File: config.mk
export PLATFORM = ihp-sg13g2
export DESIGN_NAME = alu_seq_flat
export DESIGN_NICKNAME = d
export VERILOG_FILES = /design/src/rtl/alu_seq_if.sv /design/src/rtl/alu_seq.sv /design/src/flat_wrapper.sv
export SDC_FILE = /design/constraint.sdc
export NUM_CORES = 1
export LEC_CHECK = 0
export BUFFER_PORTS_ARGS = -buffer_cell sg13g2_buf_2
export CAP_MARGIN = 25
export CORE_UTILIZATION = 57
export CTS_CLUSTER_DIAMETER = 150
export DETAILED_ROUTE_END_ITERATION = 12
export PLACE_DENSITY = 0.91
export SKIP_LAST_GASP = 1
export SYNTH_ARGS = -nofsm -noshare
export SYNTH_HDL_FRONTEND = slang
export SYNTH_SLANG_ARGS = --single-unit
File: constraint.sdc
create_clock -name clk -period 2.6 [get_ports clk]
set_input_delay 0.52 -clock clk [delete_from_list [all_inputs] [get_ports clk]]
set_output_delay 0.52 -clock clk [all_outputs]
set_load 0.01 [all_outputs]
File: src/rtl/alu_seq_if.sv
`default_nettype none
// ============================================================================
// Module  : alu_seq_if
// Brief   : Request/result bundle between the sequencer and alu_seq.
// Revision: 1.0 - initial release
// ============================================================================
interface alu_seq_if #(
   parameter int WIDTH = 16
);
   logic             start;
   logic [3:0]       aluc;
   logic [WIDTH-1:0] a;
   logic [WIDTH-1:0] b;
   logic [WIDTH-1:0] z;
   logic             cy_out;
   logic             zf;
   logic             busy;
   logic             done;

   modport master (
      output start, aluc, a, b,
      input  z, cy_out, zf, busy, done
   );

   modport slave (
      input  start, aluc, a, b,
      output z, cy_out, zf, busy, done
   );
endinterface
`default_nettype wire

File: src/rtl/alu_seq.sv
`default_nettype none
// ============================================================================
// Module  : alu_seq
// Brief   : Registered ALU with carry state and one-bit-per-cycle shifts.
// Revision: 1.0 - initial release
// ============================================================================
module alu_seq #(
   parameter int WIDTH = 16,
   parameter int SHW   = $clog2(WIDTH)
) (
   input  wire logic  clk,
   input  wire logic  reset,
   alu_seq_if.slave   bus
);

   typedef enum logic [0:0] {
      S_IDLE  = 1'b0,
      S_SHIFT = 1'b1
   } state_t;

   localparam logic [3:0] c_OP_PASSA = 4'b0000;
   localparam logic [3:0] c_OP_PASSB = 4'b0001;
   localparam logic [3:0] c_OP_NOTA  = 4'b0010;
   localparam logic [3:0] c_OP_NOTB  = 4'b0011;
   localparam logic [3:0] c_OP_ADD   = 4'b0100;
   localparam logic [3:0] c_OP_ADC   = 4'b0101;
   localparam logic [3:0] c_OP_OR    = 4'b0110;
   localparam logic [3:0] c_OP_AND   = 4'b0111;
   localparam logic [3:0] c_OP_ZERO  = 4'b1000;
   localparam logic [3:0] c_OP_ONE   = 4'b1001;
   localparam logic [3:0] c_OP_ONES  = 4'b1010;
   localparam logic [3:0] c_OP_CLC   = 4'b1011;
   localparam logic [3:0] c_OP_SEC   = 4'b1100;
   localparam logic [3:0] c_OP_SUB   = 4'b1101;
   localparam logic [3:0] c_OP_SHL   = 4'b1110;
   localparam logic [3:0] c_OP_SHR   = 4'b1111;

   localparam logic [SHW-1:0]   c_CNT_ONE = SHW'(1);
   localparam logic [WIDTH-1:0] c_ONE     = WIDTH'(1);

   // Registered state
   state_t           r_state;
   logic [WIDTH-1:0] r_z;
   logic             r_cy;
   logic             r_zf;
   logic             r_done;
   logic [SHW-1:0]   r_cnt;
   logic [WIDTH-1:0] r_work;
   logic             r_dir;

   // Next-state values
   state_t           w_state_nxt;
   logic [WIDTH-1:0] w_z_nxt;
   logic             w_cy_nxt;
   logic             w_zf_nxt;
   logic             w_done_nxt;
   logic [SHW-1:0]   w_cnt_nxt;
   logic [WIDTH-1:0] w_work_nxt;
   logic             w_dir_nxt;

   // Datapath
   logic [WIDTH-1:0] w_res;
   logic             w_wr_z;
   logic [SHW-1:0]   w_k;
   logic [WIDTH-1:0] w_add_b;
   logic             w_add_ci;
   logic [WIDTH:0]   w_sum;
   logic [WIDTH-1:0] w_sh_src;
   logic             w_sh_dir;
   logic [WIDTH-1:0] w_sh_res;
   logic             w_sh_out;

   assign w_k = bus.b[SHW-1:0];

   // ADD, ADC and SUB share one adder; SUB is a + ~b + 1.
   always_comb begin
      w_add_b  = bus.b;
      w_add_ci = 1'b0;
      if (bus.aluc == c_OP_SUB) begin
         w_add_b  = ~bus.b;
         w_add_ci = 1'b1;
      end else if (bus.aluc == c_OP_ADC) begin
         w_add_ci = r_cy;
      end
      w_sum = {1'b0, bus.a} + {1'b0, w_add_b} + {{WIDTH{1'b0}}, w_add_ci};
   end

   // The first shift step happens on the accepting edge, straight from operand A.
   always_comb begin
      w_sh_src = (r_state == S_IDLE) ? bus.a : r_work;
      w_sh_dir = (r_state == S_IDLE) ? bus.aluc[0] : r_dir;
      if (w_sh_dir) begin
         w_sh_res = {1'b0, w_sh_src[WIDTH-1:1]};
         w_sh_out = w_sh_src[0];
      end else begin
         w_sh_res = {w_sh_src[WIDTH-2:0], 1'b0};
         w_sh_out = w_sh_src[WIDTH-1];
      end
   end

   always_comb begin
      w_state_nxt = r_state;
      w_z_nxt     = r_z;
      w_cy_nxt    = r_cy;
      w_zf_nxt    = r_zf;
      w_done_nxt  = 1'b0;
      w_cnt_nxt   = r_cnt;
      w_work_nxt  = r_work;
      w_dir_nxt   = r_dir;
      w_res       = '0;
      w_wr_z      = 1'b0;

      case (r_state)
         S_IDLE: begin
            if (bus.start) begin
               w_done_nxt = 1'b1;
               case (bus.aluc)
                  c_OP_PASSA: begin w_res = bus.a;  w_wr_z = 1'b1; end
                  c_OP_PASSB: begin w_res = bus.b;  w_wr_z = 1'b1; end
                  c_OP_NOTA:  begin w_res = ~bus.a; w_wr_z = 1'b1; end
                  c_OP_NOTB:  begin w_res = ~bus.b; w_wr_z = 1'b1; end
                  c_OP_ADD, c_OP_ADC, c_OP_SUB: begin
                     w_res    = w_sum[WIDTH-1:0];
                     w_cy_nxt = w_sum[WIDTH];
                     w_wr_z   = 1'b1;
                  end
                  c_OP_OR:   begin w_res = bus.a | bus.b; w_wr_z = 1'b1; end
                  c_OP_AND:  begin w_res = bus.a & bus.b; w_wr_z = 1'b1; end
                  c_OP_ZERO: begin w_res = '0;    w_wr_z = 1'b1; end
                  c_OP_ONE:  begin w_res = c_ONE; w_wr_z = 1'b1; end
                  c_OP_ONES: begin w_res = '1;    w_wr_z = 1'b1; end
                  c_OP_CLC:  w_cy_nxt = 1'b0;
                  c_OP_SEC:  w_cy_nxt = 1'b1;
                  c_OP_SHL, c_OP_SHR: begin
                     if (w_k == '0) begin
                        w_res  = bus.a;
                        w_wr_z = 1'b1;
                     end else begin
                        w_cy_nxt = w_sh_out;
                        if (w_k == c_CNT_ONE) begin
                           w_res  = w_sh_res;
                           w_wr_z = 1'b1;
                        end else begin
                           // Multi-step: z keeps its old value until the last step.
                           w_work_nxt  = w_sh_res;
                           w_dir_nxt   = bus.aluc[0];
                           w_cnt_nxt   = w_k - c_CNT_ONE;
                           w_state_nxt = S_SHIFT;
                           w_done_nxt  = 1'b0;
                        end
                     end
                  end
                  default: ;
               endcase
            end
         end

         S_SHIFT: begin
            w_cy_nxt   = w_sh_out;
            w_work_nxt = w_sh_res;
            w_cnt_nxt  = r_cnt - c_CNT_ONE;
            if (r_cnt == c_CNT_ONE) begin
               w_res       = w_sh_res;
               w_wr_z      = 1'b1;
               w_done_nxt  = 1'b1;
               w_state_nxt = S_IDLE;
            end
         end

         default: w_state_nxt = S_IDLE;
      endcase

      if (w_wr_z) begin
         w_z_nxt  = w_res;
         w_zf_nxt = (w_res == '0);
      end
   end

   always_ff @(posedge clk) begin
      if (reset) begin
         r_state <= S_IDLE;
         r_z     <= '0;
         r_cy    <= 1'b0;
         r_zf    <= 1'b1;
         r_done  <= 1'b0;
         r_cnt   <= '0;
         r_work  <= '0;
         r_dir   <= 1'b0;
      end else begin
         r_state <= w_state_nxt;
         r_z     <= w_z_nxt;
         r_cy    <= w_cy_nxt;
         r_zf    <= w_zf_nxt;
         r_done  <= w_done_nxt;
         r_cnt   <= w_cnt_nxt;
         r_work  <= w_work_nxt;
         r_dir   <= w_dir_nxt;
      end
   end

   assign bus.z      = r_z;
   assign bus.cy_out = r_cy;
   assign bus.zf     = r_zf;
   assign bus.done   = r_done;
   assign bus.busy   = (r_state == S_SHIFT);

endmodule
`default_nettype wire

File: src/flat_wrapper.sv
// flat-port wrapper written by rule: the top's interface ports become plain ports
module alu_seq_flat 
#(
   parameter int WIDTH = 16,
   parameter int SHW   = $clog2(WIDTH)
)
  (clk, reset, bus_start, bus_aluc, bus_a, bus_b, bus_z, bus_cy_out, bus_zf, bus_busy, bus_done);
  alu_seq_if #(.WIDTH(WIDTH)) bus_i ();
  input  wire logic clk;
  input  wire logic reset;
  input wire logic [$bits(bus_i.start)-1:0] bus_start;
  input wire logic [$bits(bus_i.aluc)-1:0] bus_aluc;
  input wire logic [$bits(bus_i.a)-1:0] bus_a;
  input wire logic [$bits(bus_i.b)-1:0] bus_b;
  output wire logic [$bits(bus_i.z)-1:0] bus_z;
  output wire logic [$bits(bus_i.cy_out)-1:0] bus_cy_out;
  output wire logic [$bits(bus_i.zf)-1:0] bus_zf;
  output wire logic [$bits(bus_i.busy)-1:0] bus_busy;
  output wire logic [$bits(bus_i.done)-1:0] bus_done;
  assign bus_i.start = bus_start;
  assign bus_i.aluc = bus_aluc;
  assign bus_i.a = bus_a;
  assign bus_i.b = bus_b;
  assign bus_z = bus_i.z;
  assign bus_cy_out = bus_i.cy_out;
  assign bus_zf = bus_i.zf;
  assign bus_busy = bus_i.busy;
  assign bus_done = bus_i.done;
  alu_seq #(.WIDTH(WIDTH), .SHW(SHW)) u_core (.clk(clk), .reset(reset), .bus(bus_i));
endmodule
==> metrics, run 1 <==
final setup fails=0; Routed wire per std cell=24.03 um; tap cells=0; Fmax=~400 MHz; Synth area leaders=dfrbpq_1 18%, o21ai_1 9.0%, nand2_1 7.9%, a21oi_1 7.9%, nor2_1 5.9%; Site Rows=36; Synth top area share=between 10% and 20%; Crit path required time=~2.7 ns; Hold Path Class=reg2reg; NumNets Final=roughly 1200; leakage=0.4314 uW; Die Wd=about 170 um; initial core utilization=between 50% and 60%; WL Metal2=approximately 13000 um; Final Wtd Congestion=0.5373; Final ANT Viol Nets=0; H-tree level count=3; Vias=7938; WL final=28720 um; hold_buf cts=0; Critical Path Source Type=input pin; status=completed; DP Area=12410 sq um; Post-DP HPWL=23600 um; Layout Area Growth over Synthesis=16.96%; Top Metal Used=Metal5; Slew headroom=a little over four fifths; Max rail drop VDD=between 2000 and 3000 uV; Arrival @ worst endpoint=between 2 and 3 ns; GRT overflow=0; vias in the first global route=~7300; ant diodes=0; Mapped Area=around 11000 sq um; Max Cap Viol=0; cell taking the most area after synthesis=dfrbpq_1; worst reg2reg setup slack=0.25 ns; worst hold start=u_core.bus.z[1]$_SDFFE_PP0P_; CP max FO=5; Cells after Synth=960; TritonRoute pass-1 iters=5; crit path kind=in2reg; Avg Vias per Cell=6.643; final worst setup slack=0.07149 ns; total power=~1900 uW; worst hold stages=2; CP bufs+invs=4; Finished Cell Area=12740 sq um; Max clock buf depth=2; CP Capture Type=register; yosys warns=1; initial antenna violation count=0; path depth of the worst reg2reg path=13; WHS Endpoint=u_core.bus.z[1]$_SDFFE_PP0P_; hold slack final=0.3023 ns; Yosys reg bits=41; CTS Buf Count=9; first-pass GRT wire length=about 46000 um; Post-Syn Area per Cell=between 10 and 15 sq um; final core utilization=about two thirds; CP Depth=15; final hold vios=0; Ports=between 50 and 60; pin count of the biggest net entering global routing=9; Worst-path clk slew=about 0.050 ns; most common cell in the netlist=nand2_1; Worst Tran Pin Value=0.3844 ns; Num Clock Sinks=between 40 and 50; crit-path cells=buf_2 -> buf_2 -> nand3b_1 -> a221oi_1 -> o21ai_1 -> a21o_1 -> buf_2 -> buf_1 -> and3_1 -> nor3_1 -> and4_1 -> nand4_1 -> nor4_2 -> nand4_1 -> o21ai_1; PortBufs=a little under 60; final worst-path cycle share=97.25%; initial DRC count=810; highest-delay cell along the critical path=nor3_1; Chip Height=between 150 and 200 um; Post-synth top flop=dfrbpq_1; Final Skew=between 0.005 and 0.006 ns; Max Slew Vio Count=0; max-fanout violation count=0; DR WL Metal3=around 12000 um; most frequent CP cell=buf_2; routed wl Metal4=3483 um; commonest cells in the netlist=119 x nand2_1, 108 x o21ai_1, 95 x a21oi_1; clock root cell=buf_4; CTS tree=built; RR Startpoint=u_core.bus.cy_out$_SDFFE_PP0P_; power density cells=about 150 nW/um^2; drt drc=0; Yosys cell types=37; dpl ws=-0.2298 ns; Core ar.=~19000 sq um; die area=30000 sq um; crit path time final=about 2.5 ns; Reg-to-Reg End=u_core.bus.zf$_SDFFE_PP1P_; All-Layer GR Usage=12.65%; later-pin clock latency in the skew report=around 0.23 ns; Critical Path Max Stage Delay=between 0.2 and 0.25 ns; CP top delay family=simple AND/OR/NAND/NOR gates; share of cells above drive strength 1=under 10%; Seq/Total Area, Yosys=between 10% and 20%
-- tightest hold or removal path, cell delays in order, from the launching register on --
cell      delay, ns
dfrbpq_1       0.18
nand2_1        0.04
a21oi_1        0.05
-- cell usage in the layout, fill, tap and decap left out, types with 18 or more instances in the layout --
cell      count
buf_1       195
nand2_1     119
o21ai_1     108
a21oi_1      95
nor2_1       87
buf_2        84
a22oi_1      46
dfrbpq_1     41
tiehi        41
inv_1        40
nand3_1      36
mux2_1       34
nor3_1       26
and2_1       25
a221oi_1     24
xnor2_1      24
xor2_1       21
nand4_1      20
nand2b_1     18
-- report_power, final --
part / switching [uW] / internal [uW] / total (uW)
clock network: 149 / 135 / 285
registers: 16.9 / 898 / 915
logic: 406 / 284 / 690
total: 572 / 1320 / 1890
-- how the worst max path moves through the flow --
stage                 from                         end  slack (ns)
5_1_grt        bus_aluc[3]  u_core.bus.zf$_SDFFE_PP1P_       -0.08
4_1_cts        bus_aluc[0]  u_core.bus.zf$_SDFFE_PP1P_        0.01
6_report       bus_aluc[2]  u_core.bus.zf$_SDFFE_PP1P_        0.07
3_3_place_gp   bus_aluc[2]  u_core.bus.zf$_SDFFE_PP1P_       -0.10
3_5_place_dp   bus_aluc[0]  u_core.bus.zf$_SDFFE_PP1P_       -0.23
2_1_floorplan  bus_aluc[1]  u_core.bus.zf$_SDFFE_PP1P_       0.004
-- what timing repair did --
item	CTS	global route
gates resized for setup	0	11
endpoints found under the setup margin	0	5
setup buffers	0	13
-- state kept, by name, summed over array words and instances (netlist names) --
register           cells
u_core.bus.busy        1
u_core.bus.cy_out      1
u_core.bus.done        1
u_core.bus.z          16
u_core.bus.zf          1
u_core.r_cnt           4
u_core.r_dir           1
u_core.r_work         16
-- cells by family after synthesis --
group	share of synthesized area [%]
AO/OA/AOI/OAI	26.37
XOR/XNOR	6.000
buffers and inverters	10.77
flip-flops	18.45
multiplexers	5.667
other	0.06667
AND/OR/NAND/NOR	32.68
-- through the flow --
step,cells,TNS [ns]
after CTS,1182,0
after global routing,1195,-0.1408
final,1195,0
after global placement,1166,-0.1041
after floorplan,1000,0
after detailed placement,1166,-0.5895
-- cell type report --
type                       count  area [sq um]
multi-input combinational    776          7718
fill                        1028          6011
tie                           41         297.6
timing repair buffer         288          2362
inverter                      33         179.6
clock buffer                   9         130.6
clock inverter                 7         38.10
sequential                    41          2009
-- routing by layer --
metal,vias to the layer above,GRT usage [%]
Metal5,-,0
Metal2,3486,33.37
Metal1,3809,-
Metal4,10,1.498
Metal3,633,17.79
Note: power is estimated with default switching activity, not from simulation.
==> run 2: changes to the inputs <==
- CORE_MARGIN: unset -> 20
==> run 2 against run 1 <==
Net effect:
- the flow now finishes with violations (negative setup slack)
- sequential cell count did not move
- first-iteration DRC count rose by 2.6%
- via count rose by 1.9%
- critical path depth rose by 1
- total power rose by 0.33%
- register-to-register slack improved by 0.02 ns
- count of clock-buffer cells in the layout did not move
- die area rose by 5.9%
- non-clock buffer count rose by 27
- largest power group unchanged
==> metrics, run 2 (synthesized netlist as in run 1, its figures left out) <==
status=finished, violations left; violated checks=negative setup slack; Ports=between 50 and 60; drt drc=0; initial DRC count=approximately 830; first-pass GRT wire length=45680 um; power density cells=between 100 and 150 nW/um^2; crit path kind=in2reg; Crit path required time=between 2 and 3 ns; Core ar.=approximately 18000 sq um; Num Clock Sinks=roughly 40; Chip Height=around 180 um; CP top delay family=simple AND/OR/NAND/NOR gates; clock root cell=buf_4; share of cells above drive strength 1=a little under a tenth; Layout Area Growth over Synthesis=18.43%; H-tree level count=3; Worst Tran Pin Value=0.4746 ns; CP Capture Type=register; initial core utilization=around 60%; tap cells=0; Max clock buf depth=2; CTS tree=built; Arrival @ worst endpoint=~2.7 ns; TritonRoute pass-1 iters=5; worst hold start=u_core.bus.z[1]$_SDFFE_PP0P_; highest-delay cell along the critical path=a221oi_1; Site Rows=35; Fmax=between 300 and 400 MHz; crit path time final=about 2.6 ns; commonest cells after routing, fill and taps aside=227 x buf_1, 119 x nand2_1, 108 x o21ai_1; DR WL Metal3=11930 um; Hold Path Class=reg2reg; WL final=between 20000 and 30000 um; area of the multi-input gates=between 7000 and 8000 sq um; Routed wire per std cell=approximately 24 um; final hold vios=0; Max rail drop VDD=about 1500 uV; Max Cap Viol=0; Final ANT Viol Nets=0; NumNets Final=~1300; max-fanout violation count=0; Final Wtd Congestion=roughly 0.55; Die Wd=roughly 180 um; die area=around 32000 sq um; final worst-path cycle share=100.2%; Avg Vias per Cell=about 6.6; pin count of the biggest net entering global routing=9; Worst-path clk slew=0.04 ns; PortBufs=58; CTS Buf Count=9; GRT overflow=0; dpl cells=1189; Vias=8092; leakage=0.3873 uW; hold slack final=0.3019 ns; initial antenna violation count=0; Critical path origin=bus_aluc[1]; routed wl Metal4=between 3000 and 4000 um; ant diodes=0; Critical Path Max Stage Delay=about 0.25 ns; register area=2009 sq um; CP max FO=4; Max Slew Vio Count=0; vias in the first global route=7279; Fillers=between 900 and 1000; CP bufs+invs=4; WL Metal2=between 10000 and 15000 um; RR Startpoint=u_core.bus.cy_out$_SDFFE_PP0P_; post-route setup TNS=-0.004950 ns; final worst setup slack=-0.004950 ns; final setup fails=1; Slew headroom=between 80 and 90%; Final Skew=around 0.0079 ns; hold_buf cts=0; final core utilization=between 70% and 80%; crit-path cells=buf_2 -> buf_8 -> nor2b_2 -> nand2_2 -> xnor2_1 -> buf_1 -> nand2_1 -> a221oi_1 -> buf_2 -> mux2_1 -> a221oi_1 -> and4_1 -> nand2_1 -> nor4_2 -> nand4_1 -> o21ai_1; most common cell after layout, fill and taps aside=buf_1; later-pin clock latency in the skew report=roughly 0.23 ns; All-Layer GR Usage=12.13%; total power=between 1500 and 2000 uW; non-filler cells in the finished layout=between 1000 and 1500; Critical Path Source Type=input pin; Post-DP HPWL=approximately 24000 um
==> run 2: power by group <==
part / switching [uW] / internal (uW)
combinational: 410 / 287
sequential: 16.4 / 898
clock: 148 / 135
total: 575 / 1320
==> run 2: path summary, 6_finish.rpt <==
path                                                endpoint  depth (start not counted)  slack (ns)
worst min-delay path            u_core.bus.z[1]$_SDFFE_PP0P_                          2        0.30
worst max-delay path              u_core.bus.zf$_SDFFE_PP1P_                         16      -0.005
worst max register to register    u_core.bus.zf$_SDFFE_PP1P_                         13        0.27
worst min register to register  u_core.bus.z[1]$_SDFFE_PP0P_                          2        0.30
==> run 2: cell type report <==
| cell class | instances | share of cell area [%] |
|---|---|---|
| multi-input combinational | 776 | 59.96 |
| timing repair buffer | 315 | 19.46 |
| sequential | 41 | 15.58 |
| tie | 41 | 2.308 |
| inverter | 33 | 1.393 |
| clock buffer | 9 | 1.013 |
| clock inverter | 7 | 0.2955 |
==> run 2: layer usage <==
metal	vias up	global-route usage [%]	part of all wire, %
Metal1	3876	-	-
Metal2	3597	31.90	47
Metal3	607	17.25	41
Metal4	12	1.234	12
Metal5	-	0	0.20
==> run 2: worst reg2reg max path, stage delays in order (launching register included) <==
cell      delay [ns]
dfrbpq_1        0.26
nand3b_1        0.14
and3_1          0.11
o21ai_1         0.15
a221oi_1        0.13
a221oi_1        0.26
buf_2           0.17
mux2_1          0.17
a221oi_1        0.09
and4_1          0.22
nand2_1         0.08
nor4_2          0.16
nand4_1         0.15
o21ai_1         0.11
==> run 2: timing repair <==
item	4_1_cts	5_1_grt
setup endpoints to repair	0	3
setup buffers	0	17
resized for setup	0	15
==> run 2: through the flow <==
step | area, sq um | setup slack, ns
floorplan | 11180 | 0.004226
global placement | 12530 | -0.09868
detailed placement | 12530 | -0.1752
CTS | 12700 | 0.06500
global route | 12890 | -0.07389
finish | 12890 | -0.004950
==> run 3: changes to the inputs <==
==> constraint.sdc (replaced) <==
create_clock -name clk -period 2.6 [get_ports clk]
set_input_delay 0.13 -clock clk [delete_from_list [all_inputs] [get_ports clk]]
set_output_delay 0.13 -clock clk [all_outputs]
set_load 0.01 [all_outputs]
==> run 3 against run 2 <==
Net effect:
- the run now ends clean
- routed wire length down 6.5%
- first-iteration DRC count shrank 11%
- cell count down 11%
- count of clock-buffer cells in the layout unchanged
- critical endpoint unchanged
- critical path depth decreased by 2
- core utilization down 6.0 points
- non-clock buffer count down 134
- via count shrank 7.2%
- highest routed layer unchanged
==> metrics, run 3 (synthesized netlist as in run 1, its figures left out) <==
final setup fails=0; highest-delay cell along the critical path=a221oi_1; hold slack final=roughly 0.068 ns; routed wl Metal4=approximately 3000 um; Final Wtd Congestion=between 0.5 and 0.6; leakage=between 0.4 and 0.5 uW; CTS Buf Count=9; Num Clock Sinks=41; pin count of the biggest net entering global routing=9; Hold Path Class=in2reg; Crit path required time=2.70 ns; WL Metal2=12670 um; initial core utilization=~60%; Critical Path Source Type=input pin; CTS tree=built; final worst-path cycle share=approximately nine tenths; number of gates resized after CTS=0; Critical Path Max Stage Delay=between 0.3 and 0.4 ns; Ports=59; Slew headroom=roughly 83%; PortBufs=between 50 and 60; power density cells=approximately 150 nW/um^2; DR WL Metal3=between 10000 and 15000 um; Core ar.=18230 sq um; first-pass GRT wire length=between 40000 and 50000 um; Avg Vias per Cell=slightly below 7; WL final=between 20000 and 30000 um; ant diodes=0; Site Rows=35; hold_buf cts=0; NumNets Final=around 1100; Max Slew Vio Count=0; Chip Height=approximately 180 um; crit path kind=in2reg; Clk network pwr share=15.9%; Worst-path clk slew=roughly 0.05 ns; path depth of the worst reg2reg path=12; H-tree level count=3; commonest cells after routing, fill and taps aside=119 x nand2_1, 114 x buf_1, 108 x o21ai_1; Layout Area Growth over Synthesis=8.415%; most common cell after layout, fill and taps aside=nand2_1; share of cells above drive strength 1=a little under 8%; Sw Share=a little under a third; initial DRC count=between 700 and 800; GRT overflow=0; clock root cell=buf_4; TritonRoute pass-1 iters=5; max-fanout violation count=0; Fmax=~430 MHz; worst hold stages=2; later-pin clock latency in the skew report=between 0.2 and 0.25 ns; Final Skew=approximately 0.0099 ns; die area=around 32000 sq um; switching power=553.1 uW; internal power=~1300 uW; Comb pwr share=about a third; CP Capture Type=register; Routed wire per std cell=25.15 um; status=completed; Worst Tran Pin Value=0.4321 ns; Vias=approximately 7500; tap cells=0; CP max FO=8; Die Wd=178.2 um; Final ANT Viol Nets=0; crit path time final=2.348 ns; RSZ-0062 raised after global routing=false; Arrival @ worst endpoint=between 2 and 2.5 ns; Max rail drop VDD=about 2700 uV; Post-DP HPWL=around 22000 um; crit-path cells=buf_2 -> buf_1 -> buf_1 -> inv_1 -> buf_2 -> o21ai_1 -> nor2_1 -> a221oi_1 -> and3_1 -> and4_1 -> nand4_1 -> nor4_2 -> nand4_1 -> o21ai_1; vias in the first global route=6900; Max Cap Viol=0; All-Layer GR Usage=a little under an eighth; drt drc=0; final hold vios=0; post-route setup TNS=0 ns; Max clock buf depth=2; Post CTS Setup Buffer Count=0; Reg power frac=between 50% and 60%; initial antenna violation count=0
## run 3: cell count changes in the layout (fill, tap and decap cells not counted)
cell     previous run  this run
buf_1             227       114
buf_2              83        66
buf_8               4         1
nor3_1             24        27
nor3_2              3         0
and2_1             25        27
and2_2              2         0
a21oi_1            94        95
a21oi_2             3         2
buf_4              10         9
## run 3: power by group through the flow
| stage | Combinational, uW | Clock (uW) | Sequential, uW |
|---|---|---|---|
| after floorplan | 443 | 0 | 925 |
| after global placement | 588 | 0 | 923 |
| after detailed placement | 603 | 0 | 925 |
| after CTS | 605 | 300 | 913 |
| after global routing | 674 | 330 | 915 |
| final | 620 | 289 | 913 |
## run 3: layer usage
layer,part of all wire (%),track usage (%),vias to the layer above
Metal3,43,17.19,550
Metal5,0.27,0,-
Metal2,46,29.69,3355
Metal4,11,0.6889,9
Metal1,-,-,3598
## run 3: area by class of cell
type	count	area, sq um
Clock buffer	9	130.6
Clock inverter	7	38.10
Fill cell	1033	6421
Inverter	33	179.6
Multi-Input combinational cell	776	7700
Sequential cell	41	2009
Tie cell	41	297.6
Timing Repair Buffer	181	1450
## run 3: stage by stage
step | util [%] | cell area, sq um | cells | total power (uW) | setup WS, ns
finish | 64.77 | 11800 | 1088 | 1822 | 0.2524
global route | 64.77 | 11800 | 1088 | 1918 | 0.03946
CTS | 64.77 | 11800 | 1088 | 1817 | 0.2636
detailed placement | 63.84 | 11640 | 1072 | 1527 | 0.08742
global placement | 63.84 | 11640 | 1072 | 1511 | 0.1331
floorplan | - | 11180 | 1000 | 1367 | 0.3888
## run 3: final timing paths
kind	slack, ns	end	startpoint
setup / recovery	0.25	u_core.bus.zf$_SDFFE_PP1P_	bus_aluc[3]
hold / removal	0.07	u_core.bus.z[8]$_SDFFE_PP0P_	reset
setup reg to reg	0.27	u_core.bus.zf$_SDFFE_PP1P_	u_core.bus.cy_out$_SDFFE_PP0P_
hold reg to reg	0.30	u_core.bus.z[4]$_SDFFE_PP0P_	u_core.bus.z[4]$_SDFFE_PP0P_
## run 3: critical path: cells and delay by family
kind                   cells  cell delay (ns)
buffers and inverters      5             0.72
AND/OR/NAND/NOR            6             1.01
AO/OA/AOI/OAI              3             0.59
